**config.mk**
```make
export PLATFORM = ihp-sg13g2
export DESIGN_NAME = saturate_clamp_flat
export DESIGN_NICKNAME = d
export VERILOG_FILES = /design/src/rtl/saturate_clamp_if.sv /design/src/rtl/saturate_clamp.sv /design/src/flat_wrapper.sv
export SDC_FILE = /design/constraint.sdc
export NUM_CORES = 1
export LEC_CHECK = 0
export BUFFER_PORTS_ARGS = -buffer_cell sg13g2_buf_2
export CELL_PAD_IN_SITES_DETAIL_PLACEMENT = 1
export CELL_PAD_IN_SITES_GLOBAL_PLACEMENT = 2
export CORE_UTILIZATION = 33
export CTS_BUF_LIST = sg13g2_buf_4 sg13g2_buf_8
export CTS_CLUSTER_DIAMETER = 40
export CTS_CLUSTER_SIZE = 7
export DETAILED_ROUTE_END_ITERATION = 7
export PLACE_DENSITY_LB_ADDON = 0.1
export SYNTH_ARGS = -nofsm -noshare
export SYNTH_HDL_FRONTEND = slang
export SYNTH_SLANG_ARGS = --single-unit
```
**constraint.sdc**
```tcl
create_clock -name clk -period 1.2 [get_ports clk]
set_input_delay 0.06 -clock clk [delete_from_list [all_inputs] [get_ports clk]]
set_output_delay 0.06 -clock clk [all_outputs]
set_load 0.02 [all_outputs]
```
**src/rtl/saturate_clamp_if.sv**
```systemverilog
// Bus bundle for saturate_clamp: sample input, clamped outputs and the saturation counter.
interface saturate_clamp_if #(
  parameter int IN_W  = 10,
  parameter int OUT_W = 8,
  parameter int CNT_W = 16
);
  logic [IN_W-1:0]  din;
  logic             in_valid;
  logic             count_clr;
  logic [OUT_W-1:0] dout_c;
  logic             sat_c;
  logic [OUT_W-1:0] dout;
  logic             out_valid;
  logic             sat_flag;
  logic [CNT_W-1:0] sat_count;

  modport master (
    output din, in_valid, count_clr,
    input  dout_c, sat_c, dout, out_valid, sat_flag, sat_count
  );

  modport slave (
    input  din, in_valid, count_clr,
    output dout_c, sat_c, dout, out_valid, sat_flag, sat_count
  );
endinterface

```
**src/rtl/saturate_clamp.sv**
```systemverilog
// Width-reducing clamp: combinational saturated value plus a registered copy with
// valid, overflow flag and a sticky-at-max saturation event counter.
module saturate_clamp #(
  parameter int IN_W        = 10,
  parameter int OUT_W       = 8,
  parameter int SIGNED_MODE = 0,
  parameter int CNT_W       = 16
) (
  input logic            clk,
  input logic            rst,
  saturate_clamp_if.slave bus
);
  logic [OUT_W-1:0] limit_c;
  logic [OUT_W-1:0] clamp_c;
  logic             over_c;

  // Limit code: all ones when unsigned; sign bit then its complement when signed.
  for (genvar gi = 0; gi < OUT_W; gi++) begin : g_limit
    if (SIGNED_MODE != 0 && gi == OUT_W - 1) begin : g_msb
      assign limit_c[gi] = bus.din[IN_W-1];
    end else if (SIGNED_MODE != 0) begin : g_mag
      assign limit_c[gi] = ~bus.din[IN_W-1];
    end else begin : g_ones
      assign limit_c[gi] = 1'b1;
    end
  end

  if (SIGNED_MODE != 0) begin : g_signed
    logic [IN_W-OUT_W:0] top_bits;
    assign top_bits = bus.din[IN_W-1:OUT_W-1];
    assign over_c   = ~((&top_bits) | ~(|top_bits));
  end else begin : g_unsigned
    assign over_c = |bus.din[IN_W-1:OUT_W];
  end

  assign clamp_c    = over_c ? limit_c : bus.din[OUT_W-1:0];
  assign bus.dout_c = clamp_c;
  assign bus.sat_c  = over_c;

  logic [OUT_W-1:0] dout_q, dout_d;
  logic             out_valid_q, out_valid_d;
  logic             sat_flag_q, sat_flag_d;
  logic [CNT_W-1:0] cnt_q, cnt_d;

  always_comb begin
    dout_d      = dout_q;
    out_valid_d = bus.in_valid;
    sat_flag_d  = over_c & bus.in_valid;
    cnt_d       = cnt_q;
    if (bus.in_valid) begin
      dout_d = clamp_c;
    end
    // Clear wins over a same-cycle increment; the counter parks at all ones.
    if (bus.count_clr) begin
      cnt_d = '0;
    end else if (bus.in_valid && over_c && cnt_q != '1) begin
      cnt_d = cnt_q + CNT_W'(1);
    end
  end

  always_ff @(posedge clk) begin
    if (rst) begin
      dout_q      <= '0;
      out_valid_q <= 1'b0;
      sat_flag_q  <= 1'b0;
      cnt_q       <= '0;
    end else begin
      dout_q      <= dout_d;
      out_valid_q <= out_valid_d;
      sat_flag_q  <= sat_flag_d;
      cnt_q       <= cnt_d;
    end
  end

  assign bus.dout      = dout_q;
  assign bus.out_valid = out_valid_q;
  assign bus.sat_flag  = sat_flag_q;
  assign bus.sat_count = cnt_q;
endmodule

```
**src/flat_wrapper.sv**
```systemverilog
// flat-port wrapper written by rule: the top's interface ports become plain ports
module saturate_clamp_flat 
#(
  parameter int IN_W        = 10,
  parameter int OUT_W       = 8,
  parameter int SIGNED_MODE = 0,
  parameter int CNT_W       = 16
)
  (clk, rst, bus_din, bus_in_valid, bus_count_clr, bus_dout_c, bus_sat_c, bus_dout, bus_out_valid, bus_sat_flag, bus_sat_count);
  saturate_clamp_if #(.IN_W(IN_W), .OUT_W(OUT_W), .CNT_W(CNT_W)) bus_i ();
  input logic clk;
  input logic rst;
  input wire logic [$bits(bus_i.din)-1:0] bus_din;
  input wire logic [$bits(bus_i.in_valid)-1:0] bus_in_valid;
  input wire logic [$bits(bus_i.count_clr)-1:0] bus_count_clr;
  output wire logic [$bits(bus_i.dout_c)-1:0] bus_dout_c;
  output wire logic [$bits(bus_i.sat_c)-1:0] bus_sat_c;
  output wire logic [$bits(bus_i.dout)-1:0] bus_dout;
  output wire logic [$bits(bus_i.out_valid)-1:0] bus_out_valid;
  output wire logic [$bits(bus_i.sat_flag)-1:0] bus_sat_flag;
  output wire logic [$bits(bus_i.sat_count)-1:0] bus_sat_count;
  assign bus_i.din = bus_din;
  assign bus_i.in_valid = bus_in_valid;
  assign bus_i.count_clr = bus_count_clr;
  assign bus_dout_c = bus_i.dout_c;
  assign bus_sat_c = bus_i.sat_c;
  assign bus_dout = bus_i.dout;
  assign bus_out_valid = bus_i.out_valid;
  assign bus_sat_flag = bus_i.sat_flag;
  assign bus_sat_count = bus_i.sat_count;
  saturate_clamp #(.IN_W(IN_W), .OUT_W(OUT_W), .SIGNED_MODE(SIGNED_MODE), .CNT_W(CNT_W)) u_core (.clk(clk), .rst(rst), .bus(bus_i));
endmodule
```
# After elaboration in Yosys (flattened, before gate mapping)

Index checks and enable logic that the tools add are counted.

Reduce and logical (&&, ||, !) cells: 4
Equality and inequality tests: 1
$add $sub $neg: 1
Multiplexer cells: 1
Bitwise operators: 1

Operator list:

| cell                  | number |
|---|---|
| $add 16x1->16 const B | 1 |
| $ne 16x16->1 const B  | 1 |
| $mux 8                | 1 |
| $reduce_or 2->1       | 2 |
| $logic_and 1x1->1     | 2 |
| $and 1x1->1           | 1 |

Output and inout bits: 35
Logic and storage cells: 12
Input port bits: 14
Flip-flop bits (word level): 26

# Longest topological paths before layout

Gate-level depths: netlist of the first run.

Depth in word-level cells: 3
Gate-level depth with buffers: 7
Depth with buffers taken out: 4

# Worst setup path before layout of the first run

No wires, ideal clock.

Path kind: register to register
From: reg u_core.cnt_q[1], in the netlist u_core.bus.sat_count[1]
To: reg u_core.cnt_q[7], in the netlist u_core.bus.sat_count[7]
Required time: 1.078 ns
Stages on the path, launching flop included: 6
Setup time: 0.122 ns
Period minus slack after synthesis: 1.192 ns
Setup slack: 0.008 ns
Arrival: 1.070 ns
Buffers on the path: 1
Cell sequence: dfrbpq_1 > nand4_1 > or4_1 > buf_1 > nor3_1 > mux2_1

Word-level cells in the longest chain between the ends: 2
Elaborated cells between the ends (all ways): 3
Those cells by class: add/sub (1); eq/ne (1); reduce/logical (1)

RTL lines:

| item                                                  | line                 | text |
|---|---|---|
| from (decl)                                           | saturate_clamp.sv:43 | `logic [CNT_W-1:0] cnt_q, cnt_d;` |
| from (signal assigned)                                | saturate_clamp.sv:71 | `cnt_q <= cnt_d;` |
| branches (longest 2 deep; another with $add 16x1->16) | -                    |  |

Several ways; the timed one is not identified.
A chain may end at the register's enable or synchronous reset.

# Final worst setup path of the first run

From: reg u_core.cnt_q[2], in the netlist u_core.bus.sat_count[2]
To: reg u_core.cnt_q[6], in the netlist u_core.bus.sat_count[6]

Same word-level chain as after synthesis.

==> results_dict.tcl, run 1 <==
set metrics [dict create \
    crit_required_ns 1.27 \
    crit_arrival_ns 1.19 \
    drive_gt1_share_pct 24.5 \
    final-hold-violation-count 0 \
    via_per_inst 5.06 \
    die_w_um 122 \
    status "finished clean" \
    clock_skew_ns 0.00403 \
    via_count 1281 \
    drt_iter0_markers 47 \
    setup_slack_ns 0.0830 \
    antenna_found_initial 0 \
    grt_pass1_wl_um 8710 \
    drv_fanout 0 \
    final_area_sq_um 3320 \
    syn_area_sq_um 2510 \
    grt_pass1_vias 1419 \
    drc_errors 0 \
    io_buffers 48 \
    rr_worst_depth 5 \
    rsz0062_at_grt "yes" \
    finalSetupViolCount 0 \
    clk_pin_slew_worst_paths_ns 0.05 \
    final_cells 253 \
    row_count 22 \
    tap_cells 0 \
    yosysWarnings 1 \
    power_density_nw_per_um2 504 \
    synth_top_area_cell "dfrbpq_1" \
    cts.sinks 26 \
    numCtsBuffers 5 \
    final-max-slew-violation-count 0 \
    diodes 0 \
    clk_latency_ns 0.19 \
    postPlaceCellArea_sq_um 3200 \
    nets 267 \
    critPathMaxFanout 5 \
    ir_worst_vdd_v 0.00284 \
    initial_core_util_pct 34.8 \
    grt-ovfl-total 0 \
    core-area_sq_um 7220 \
    worstHoldStart "rst" \
    synth_top_area_share_pct 50.7 \
    holdPathStages 2 \
    reg2reg_slack_ns 0.08 \
    startpoint "u_core.bus.sat_count[2]" \
    cp-start-kind "register" \
    cts_tree "built" \
    place_inst 242 \
    setup.worst_path.end_class "register" \
    root_buffer "buf_4" \
    ios 49 \
    area_delta_synth_final_pct 32.2 \
    fin_crit_sh_pct 93.1 \
    pre_cts_ws_ns 0.0541 \
    synthesis.instances 159 \
    finalPower_mw 1.67 \
    dp_hpwl_um 4590 \
    nFillCells 537 \
    worstReg2RegEnd "u_core.bus.sat_count[6]" \
    setup-tns-final_ns 0 \
    yosysUniqueCellTypes 23 \
    firstDrtPassIters 4 \
    htree_levels 2 \
    max_freq_mhz 895 \
    cts.path.max_buffers 2 \
    place_congestion 0.472 \
    die-area_sq_um 14900 \
    critPathKind "register to register" \
    syn_avg_cell_area_sq_um 15.8 \
    grtUsageTotal_pct 5.27 \
    r2r_start "u_core.bus.sat_count[2]" \
    cap_violations 0 \
    min_to "u_core.bus.dout[1]" \
    slew-limit-headroom_pct 91.6 \
    finalWirelength_um 5570 \
    wl_per_cell_um 22.0 \
    seq_area_frac_synth_pct 50.7 \
    ant_nets 0 \
    fin_crit_ns 1.12 \
    ys_top_cells_by_area "dfrbpq_1 (51%), nor2_1 (5.8%), a21oi_1 (5.1%)" \
    worst_slew_pin_slew_ns 0.212 \
    power.leakage_nw 232 \
    final_util_pct 45.9 \
    hp-class "input port to register" \
    synth-seq-cells 26 \
    grt_max_degree 9 \
    dieHeight_um 122 \
    whs_ns 0.00967 \
]
-- cell usage after synthesis --
library cell   n
nor3_1        10
nand4_1        7
a21oi_1       14
and2_1         5
tiehi          1
or3_2          1
buf_1          7
inv_1          8
mux2_1         6
dfrbpq_1      26
a221oi_1       2
nor3_2         1
nand3_1        3
or4_1          2
or2_1         11
nor2_1        20
or3_1          2
nor2b_1        2
buf_2          2
nor4_2         2
nand2b_1       8
o21ai_1        6
nand2_1       13
-- worst max path at each step --
stage	to	slack, ns
6_report	u_core.bus.sat_count[6]	0.08
2_1_floorplan	u_core.bus.sat_count[7]	0.008
3_3_place_gp	u_core.bus.sat_count[11]	0.09
5_1_grt	u_core.bus.sat_count[0]	-0.004
3_5_place_dp	u_core.bus.sat_count[0]	0.05
4_1_cts	u_core.bus.sat_count[2]	0.03
-- power by group --
group	switching [mW]	total [mW]	internal, mW
logic	0.0793	0.130	0.0511
clock network	0.184	0.343	0.159
registers	0.00620	1.20	1.19
total	0.270	1.67	1.40
-- repair_timing --
item                                    in CTS  in global routing
setup buffers                                0                  4
gates resized for setup                      0                  3
hold endpoints to repair                     0                  0
hold buffers                                 0                  0
endpoints found under the setup margin       0                  7
-- routing by layer --
| metal | share of wire (%) | track usage [%] | wire length, um | vias up |
|---|---|---|---|---|
| Metal1 | - | - | - | 720 |
| Metal2 | 57 | 13.2 | 3200 | 559 |
| Metal3 | 43 | 8.45 | 2370 | 2 |
| Metal4 | 0.054 | 0 | 3 | 0 |
| Metal5 | 0 | 0 | 0 | - |
-- layout by cell type (no fill, tap or decap), drive strengths merged --
cell type / n
nor3: 11
nand3: 3
dfrbpq: 26
inv: 10
buf: 76
nor2b: 2
mux2: 6
a21oi: 14
or3: 3
nor4: 2
or4: 2
nand2: 13
nor2: 20
and2: 5
a221oi: 2
o21ai: 6
nand2b: 8
tiehi: 26
or2: 11
nand4: 7
-- state kept, by name, indices dropped and copies added, names as in the netlist --
name                  cells
u_core.bus.sat_flag       1
u_core.bus.sat_count     16
u_core.bus.out_valid      1
u_core.bus.dout           8
-- critical path, cell delays in order (launching register included) --
cell,delay [ns]
dfrbpq_2,0.21
nand4_1,0.19
or4_1,0.26
buf_1,0.11
or3_1,0.15
a21oi_1,0.07
-- cells by family after synthesis --
group           share of synthesized area [%]
simple gates                             31.8
mux                                      4.34
buf+inv                                  4.48
flops                                    50.7
other cells                             0.289
compound gates                           8.38
-- area by class of cell --
| type | count | area (sq um) | share of cell area, % |
|---|---|---|---|
| Multi-Input combinational cell | 115 | 1120 | 33.7 |
| Sequential cell | 26 | 1280 | 38.5 |
| Timing Repair Buffer | 71 | 608 | 18.3 |
| Inverter | 8 | 43.5 | 1.31 |
| Clock buffer | 5 | 72.6 | 2.19 |
| Tie cell | 26 | 189 | 5.69 |
| Clock inverter | 2 | 10.9 | 0.328 |
(Power assumes the default switching activity.)
==> run 2, diff against run 1 <==
ABC_AREA = 1   (was not set)
CORE_ASPECT_RATIO = 0.5   (was not set)
==> results_dict.tcl, run 2 <==
set metrics [dict create \
    status "complete, but fails checks" \
    violations "negative setup slack" \
    synthMuxAreaShare_pct 0 \
    syn_area_sq_um 2590 \
    whs_ns 0.120 \
    final_common_cell "buf_2" \
    place_congestion 0.530 \
    setup.worst_path.end_class "register" \
    die_w_um 160 \
    crit_arrival_ns 1.65 \
    final-max-slew-violation-count 0 \
    max_freq_mhz 644 \
    grt-ovfl-total 0 \
    cts.path.max_buffers 2 \
    min_to "u_core.bus.sat_count[9]" \
    postPlaceCellArea_sq_um 3430 \
    wl_per_cell_um 20.4 \
    clk_pin_slew_worst_paths_ns 0.05 \
    synth_top_area_cell "dfrbpq_1" \
    final_util_pct 48.6 \
    switchingPower_mw 0.345 \
    grt_pass1_wl_um 9650 \
    synth-seq-cells 26 \
    htree_levels 2 \
    clock_skew_ns 0.00267 \
    cap_violations 0 \
    seq_area_frac_synth_pct 49.2 \
    fin_crit_sh_pct 129 \
    synth_xor_area_share_pct 6.17 \
    synth-main-ff-cell "dfrbpq_1" \
    finalSetupViolCount 16 \
    r2r_start "u_core.bus.sat_count[0]" \
    drive_gt1_share_pct 32.5 \
    ir_worst_vdd_v 0.0133 \
    final-hold-violation-count 0 \
    power_density_nw_per_um2 495 \
    p_int_mw 1.47 \
    synthesis.instances 172 \
    root_buffer "buf_4" \
    switching_share_pct 19.0 \
    die-area_sq_um 15600 \
    cts_tree "built" \
    diodes 0 \
    synth_top_area_share_pct 49.2 \
    finalWirelength_um 5760 \
    via_per_inst 4.79 \
    drv_fanout 0 \
    yosysWarnings 1 \
    reg2reg_slack_ns -0.35 \
    largest_reg_flops 16 \
    syn_avg_cell_area_sq_um 15.0 \
    firstDrtPassIters 4 \
    ys_top_cells_by_area "dfrbpq_1 (49%), nor2_1 (9.3%), xnor2_1 (6.2%)" \
    dieHeight_um 97.6 \
    row_count 16 \
    synth_compound_area_share_pct 3.22 \
    tap_cells 0 \
    yosysMostFrequentCell "nor2_1" \
    p_comb_share_pct 12.5 \
    drt_iter0_markers 46 \
    drc_errors 0 \
    pre_cts_ws_ns -0.379 \
    dp_hpwl_um 4600 \
    slew-limit-headroom_pct 90.2 \
    seqPwrFrac_pct 67.0 \
    ant_nets 0 \
    grt_max_degree 9 \
    power.leakage_nw 233 \
    ys_top_cells_by_count "nor2_1 (33), dfrbpq_1 (26), nand2_1 (19)" \
    grt_pass1_vias 1620 \
    rr_worst_depth 13 \
    critPathKind "register to register" \
    synthSimpleGateAreaFrac_pct 34.6 \
    yosysUniqueCellTypes 21 \
    place_inst 272 \
    worst_slew_pin_slew_ns 0.246 \
    crit_required_ns 1.29 \
    via_count 1356 \
    initial_core_util_pct 34.3 \
    setup_slack_ns -0.353 \
    p_clk_share_pct 20.5 \
    area_delta_synth_final_pct 41.8 \
    holdPathStages 4 \
    rsz0062_at_grt "yes" \
    antenna_found_initial 0 \
    final_cell_mix "buf_2 (50), nor2_1 (32), buf_1 (30), tiehi (26), dfrbpq_1 (22)" \
    worstHoldStart "bus_count_clr" \
    nets 296 \
    clk_latency_ns 0.20 \
    cts.sinks 26 \
    final_area_sq_um 3670 \
    setup-tns-final_ns -4.78 \
    finalPower_mw 1.81 \
    grtUsageTotal_pct 5.42 \
    fin_crit_ns 1.55 \
    synth_comb_area_leader "simple AND/OR/NAND/NOR gates" \
    numCtsBuffers 5 \
    hp-class "input port to register" \
    final_cells 283 \
    io_buffers 48 \
    ios 49 \
    critPathMaxFanout 4 \
    core-area_sq_um 7550 \
    cp-start-kind "register" \
    worstReg2RegEnd "u_core.bus.sat_count[6]" \
]
==> run 2: cell count changes after synthesis, moves of 3 or more <==
cell | before | now
nand3_1 | 3 | 16
nor2_2 | 0 | 10
nor2_1 | 20 | 33
a21oi_1 | 14 | 5
inv_1 | 8 | 11
o21ai_1 | 6 | 3
nand2_1 | 13 | 19
and2_1 | 5 | 0
xnor2_1 | 0 | 11
or2_1 | 11 | 0
mux2_1 | 6 | 0
nand4_1 | 7 | 2
==> run 2: final cells by class <==
| cell class | count | area, sq um |
|---|---|---|
| inverter | 13 | 87.1 |
| tie | 26 | 189 |
| clock inverter | 3 | 16.3 |
| timing repair buffer | 86 | 840 |
| multi-input combinational | 124 | 1180 |
| fill | 551 | 3880 |
| clock buffer | 5 | 72.6 |
| sequential | 26 | 1280 |
==> run 2: per-layer routing <==
metal / wire (um) / vias to the layer above / GRT usage, %
Metal1: - / 762 / -
Metal3: 2710 / 10 / 9.19
Metal5: 0 / - / 0
Metal2: 3030 / 584 / 13.0
Metal4: 21 / 0 / 0
==> run 2: kinds of logic (layout without fill, tap and decap cells) <==
| family | after synthesis | after routing |
|---|---|---|
| other | 1 | 26 |
| AND/OR/NAND/NOR | 104 | 104 |
| flip-flops | 26 | 26 |
| XOR/XNOR | 11 | 11 |
| AO/OA/AOI/OAI | 9 | 9 |
| buffers and inverters | 21 | 107 |
==> run 2: timing repair <==
item / CTS / global route
resized for setup: 12 / 3
endpoints found under the hold margin: 2 / 0
hold buffers: 1 / 0
setup buffers: 3 / 2
pin swaps: 8 / 5
setup endpoints to repair: 16 / 16
==> run 2: worst max-delay path: stages (launching register included) <==
cell	delay (ns)
dfrbpq_2	0.20
nand2_2	0.06
nor3_2	0.08
nand4_1	0.17
nor3_2	0.12
nand4_1	0.16
nor3_2	0.11
nand3_1	0.15
nand2_2	0.10
buf_8	0.10
inv_8	0.03
buf_16	0.07
nor2_2	0.05
nor2_2	0.04
==> run 2: power by group through the flow <==
stage          combinational, mW  sequential [mW]  clock, mW
5_1_grt                    0.253             1.22      0.425
4_1_cts                    0.229             1.22      0.391
6_report                   0.227             1.22      0.372
3_5_place_dp               0.207             1.23          0
2_1_floorplan             0.0937             1.26          0
3_3_place_gp               0.205             1.23          0
==> run 2: worst max-delay path by stage <==
stage | cells past startpoint | start | slack, ns | to
after global routing | 12 | u_core.bus.sat_count[0] | -0.59 | u_core.bus.sat_count[5]
after CTS | 12 | u_core.bus.sat_count[0] | -0.37 | u_core.bus.sat_count[6]
after detailed placement | 11 | u_core.bus.sat_count[0] | -0.38 | u_core.bus.sat_count[12]
final | 13 | u_core.bus.sat_count[0] | -0.35 | u_core.bus.sat_count[6]
after floorplan | 12 | u_core.bus.sat_count[1] | -0.49 | u_core.bus.sat_count[9]
after global placement | 12 | u_core.bus.sat_count[0] | -0.27 | u_core.bus.sat_count[9]
==> run 3, diff against run 2 <==
CORE_MARGIN = 20   (was not set)
==> results_dict.tcl, run 3 (synthesis gave the netlist of run 2 again) <==
set metrics [dict create \
    tap_cells 0 \
    clk_pin_slew_worst_paths_ns 0.05 \
    via_per_inst 4.76 \
    io_buffers 48 \
    hp-class "input port to register" \
    ant_nets 0 \
    worst_path_max_delay_cell "dfrbpq_2" \
    clk_latency_ns 0.19 \
    cts.sinks 26 \
    firstDrtPassIters 4 \
    final_common_cell "buf_2" \
    worst_path_most_repeated_cell "nor3_2" \
    fin_crit_ns 1.62 \
    final-hold-violation-count 0 \
    critPathMaxFanout 6 \
    final_cell_mix "buf_2 (53), buf_1 (47), nor2_1 (30), tiehi (26), dfrbpq_1 (22)" \
    grt_pass1_vias 1585 \
    grt_max_degree 9 \
    final-max-slew-violation-count 0 \
    fin_crit_sh_pct 135 \
    max_freq_mhz 616 \
    finalSetupViolCount 16 \
    wl_per_cell_um 21.2 \
    ir_worst_vdd_v 0.00642 \
    die_w_um 165 \
    crit_arrival_ns 1.70 \
    drive_gt1_share_pct 32.1 \
    critPathMaxStageDelay_ns 0.20 \
    row_count 15 \
    largest_reg_flops 16 \
    area_delta_synth_final_pct 46.5 \
    cp-start-kind "register" \
    htree_levels 2 \
    rsz0062_at_grt "yes" \
    clock_skew_ns 0.00333 \
    slew-limit-headroom_pct 91.2 \
    violations "negative setup slack" \
    ios 49 \
    setup_slack_ns -0.423 \
    core-area_sq_um 7080 \
    cts_tree "built" \
    drv_fanout 0 \
    crit_chain "inv_1, nor3_2, nand4_1, nor3_2, nand4_1, nor3_2, nand3_1, buf_2, buf_8, buf_1, nand3_1, a21oi_2" \
    dieHeight_um 103 \
    power_density_nw_per_um2 475 \
    drc_errors 0 \
    grtUsageTotal_pct 5.30 \
    cts.path.max_buffers 2 \
    worst_slew_pin_slew_ns 0.222 \
    nFillCells 531 \
    power.leakage_nw 192 \
    root_buffer "buf_4" \
    nets 315 \
    setup.worst_path.end_class "register" \
    grt_pass1_wl_um 10300 \
    numCtsBuffers 5 \
    drt_iter0_markers 64 \
    antenna_found_initial 0 \
    status "complete, but fails checks" \
    via_count 1439 \
    pre_cts_ws_ns -0.360 \
    initial_core_util_pct 36.6 \
    grt-ovfl-total 0 \
    die-area_sq_um 17000 \
    dp_hpwl_um 4890 \
    critPathKind "register to register" \
    diodes 0 \
    place_inst 274 \
    cap_violations 0 \
    finalPower_mw 1.80 \
    finalWirelength_um 6400 \
    final_cells 302 \
    place_congestion 0.557 \
    crit_required_ns 1.28 \
]
[run 3: changes by cell type in the layout (fill, tap and decap cells not counted)]
| cell | delta |
|---|---|
| dlygate4sd3_1 | -1 |
| nor2_1 | -2 |
| nand2_1 | -1 |
| buf_1 | +17 |
| nor2_2 | +2 |
| nand2_2 | +1 |
| inv_2 | -1 |
| buf_8 | +1 |
| buf_2 | +3 |
| buf_16 | -1 |
| inv_1 | +1 |
[run 3: power by group]
part	switching [mW]	internal [mW]	total, mW
Clock	0.202	0.162	0.364
Combinational	0.127	0.0943	0.221
Sequential	0.0107	1.21	1.22
[run 3: area by class of cell]
class                   instances  area, sq um  share of cell area [%]
flip-flops and latches         26         1280                    33.8
multi-input cells             124         1190                    31.5
repair buffers                105          953                    25.1
tie cells                      26          189                    4.98
inverters                      13         85.3                    2.25
clock buffers                   5         72.6                    1.91
clock inverters                 3         16.3                   0.431
[run 3: final timing paths]
check,end,cells past startpoint,start,slack [ns]
max,u_core.bus.sat_count[10],12,u_core.bus.sat_count[3],-0.42
min,u_core.bus.dout[1],2,rst,0.01
max reg2reg,u_core.bus.sat_count[10],12,u_core.bus.sat_count[3],-0.42
min reg2reg,u_core.bus.dout[3],2,u_core.bus.dout[3],0.31
[run 3: repair_timing]
item                                    in CTS  in global routing
resized for setup                            8                 13
hold buffers                                 0                  0
endpoints found under the setup margin      16                 16
pin swaps                                   14                  9
setup buffers                               24                  6
[run 3: critical path, delay by kind of cell (launching register included)]
kind / cells / cell delay (ns)
simple gates: 7 / 0.92
buf+inv: 4 / 0.33
flops: 1 / 0.20
compound gates: 1 / 0.06
[run 3: stage by stage]
| step | setup TNS (ns) | utilization (%) | area, sq um | hold slack (ns) |
|---|---|---|---|---|
| after global placement | -3.95 | 49.0 | 3470 | 0.208 |
| after global routing | -8.14 | 53.6 | 3790 | -0.00121 |
| final | -5.82 | 53.6 | 3790 | 0.0104 |
| after CTS | -5.15 | 52.8 | 3740 | 0.00295 |
| after detailed placement | -5.10 | 49.0 | 3470 | 0.211 |
| after floorplan | -7.38 | - | 2780 | 0.195 |
[run 3: per-layer routing]
metal   wire length, um  track usage [%]
Metal2             3320             12.1
Metal3             2990             9.09
Metal4               99            0.343
Metal5                0                0
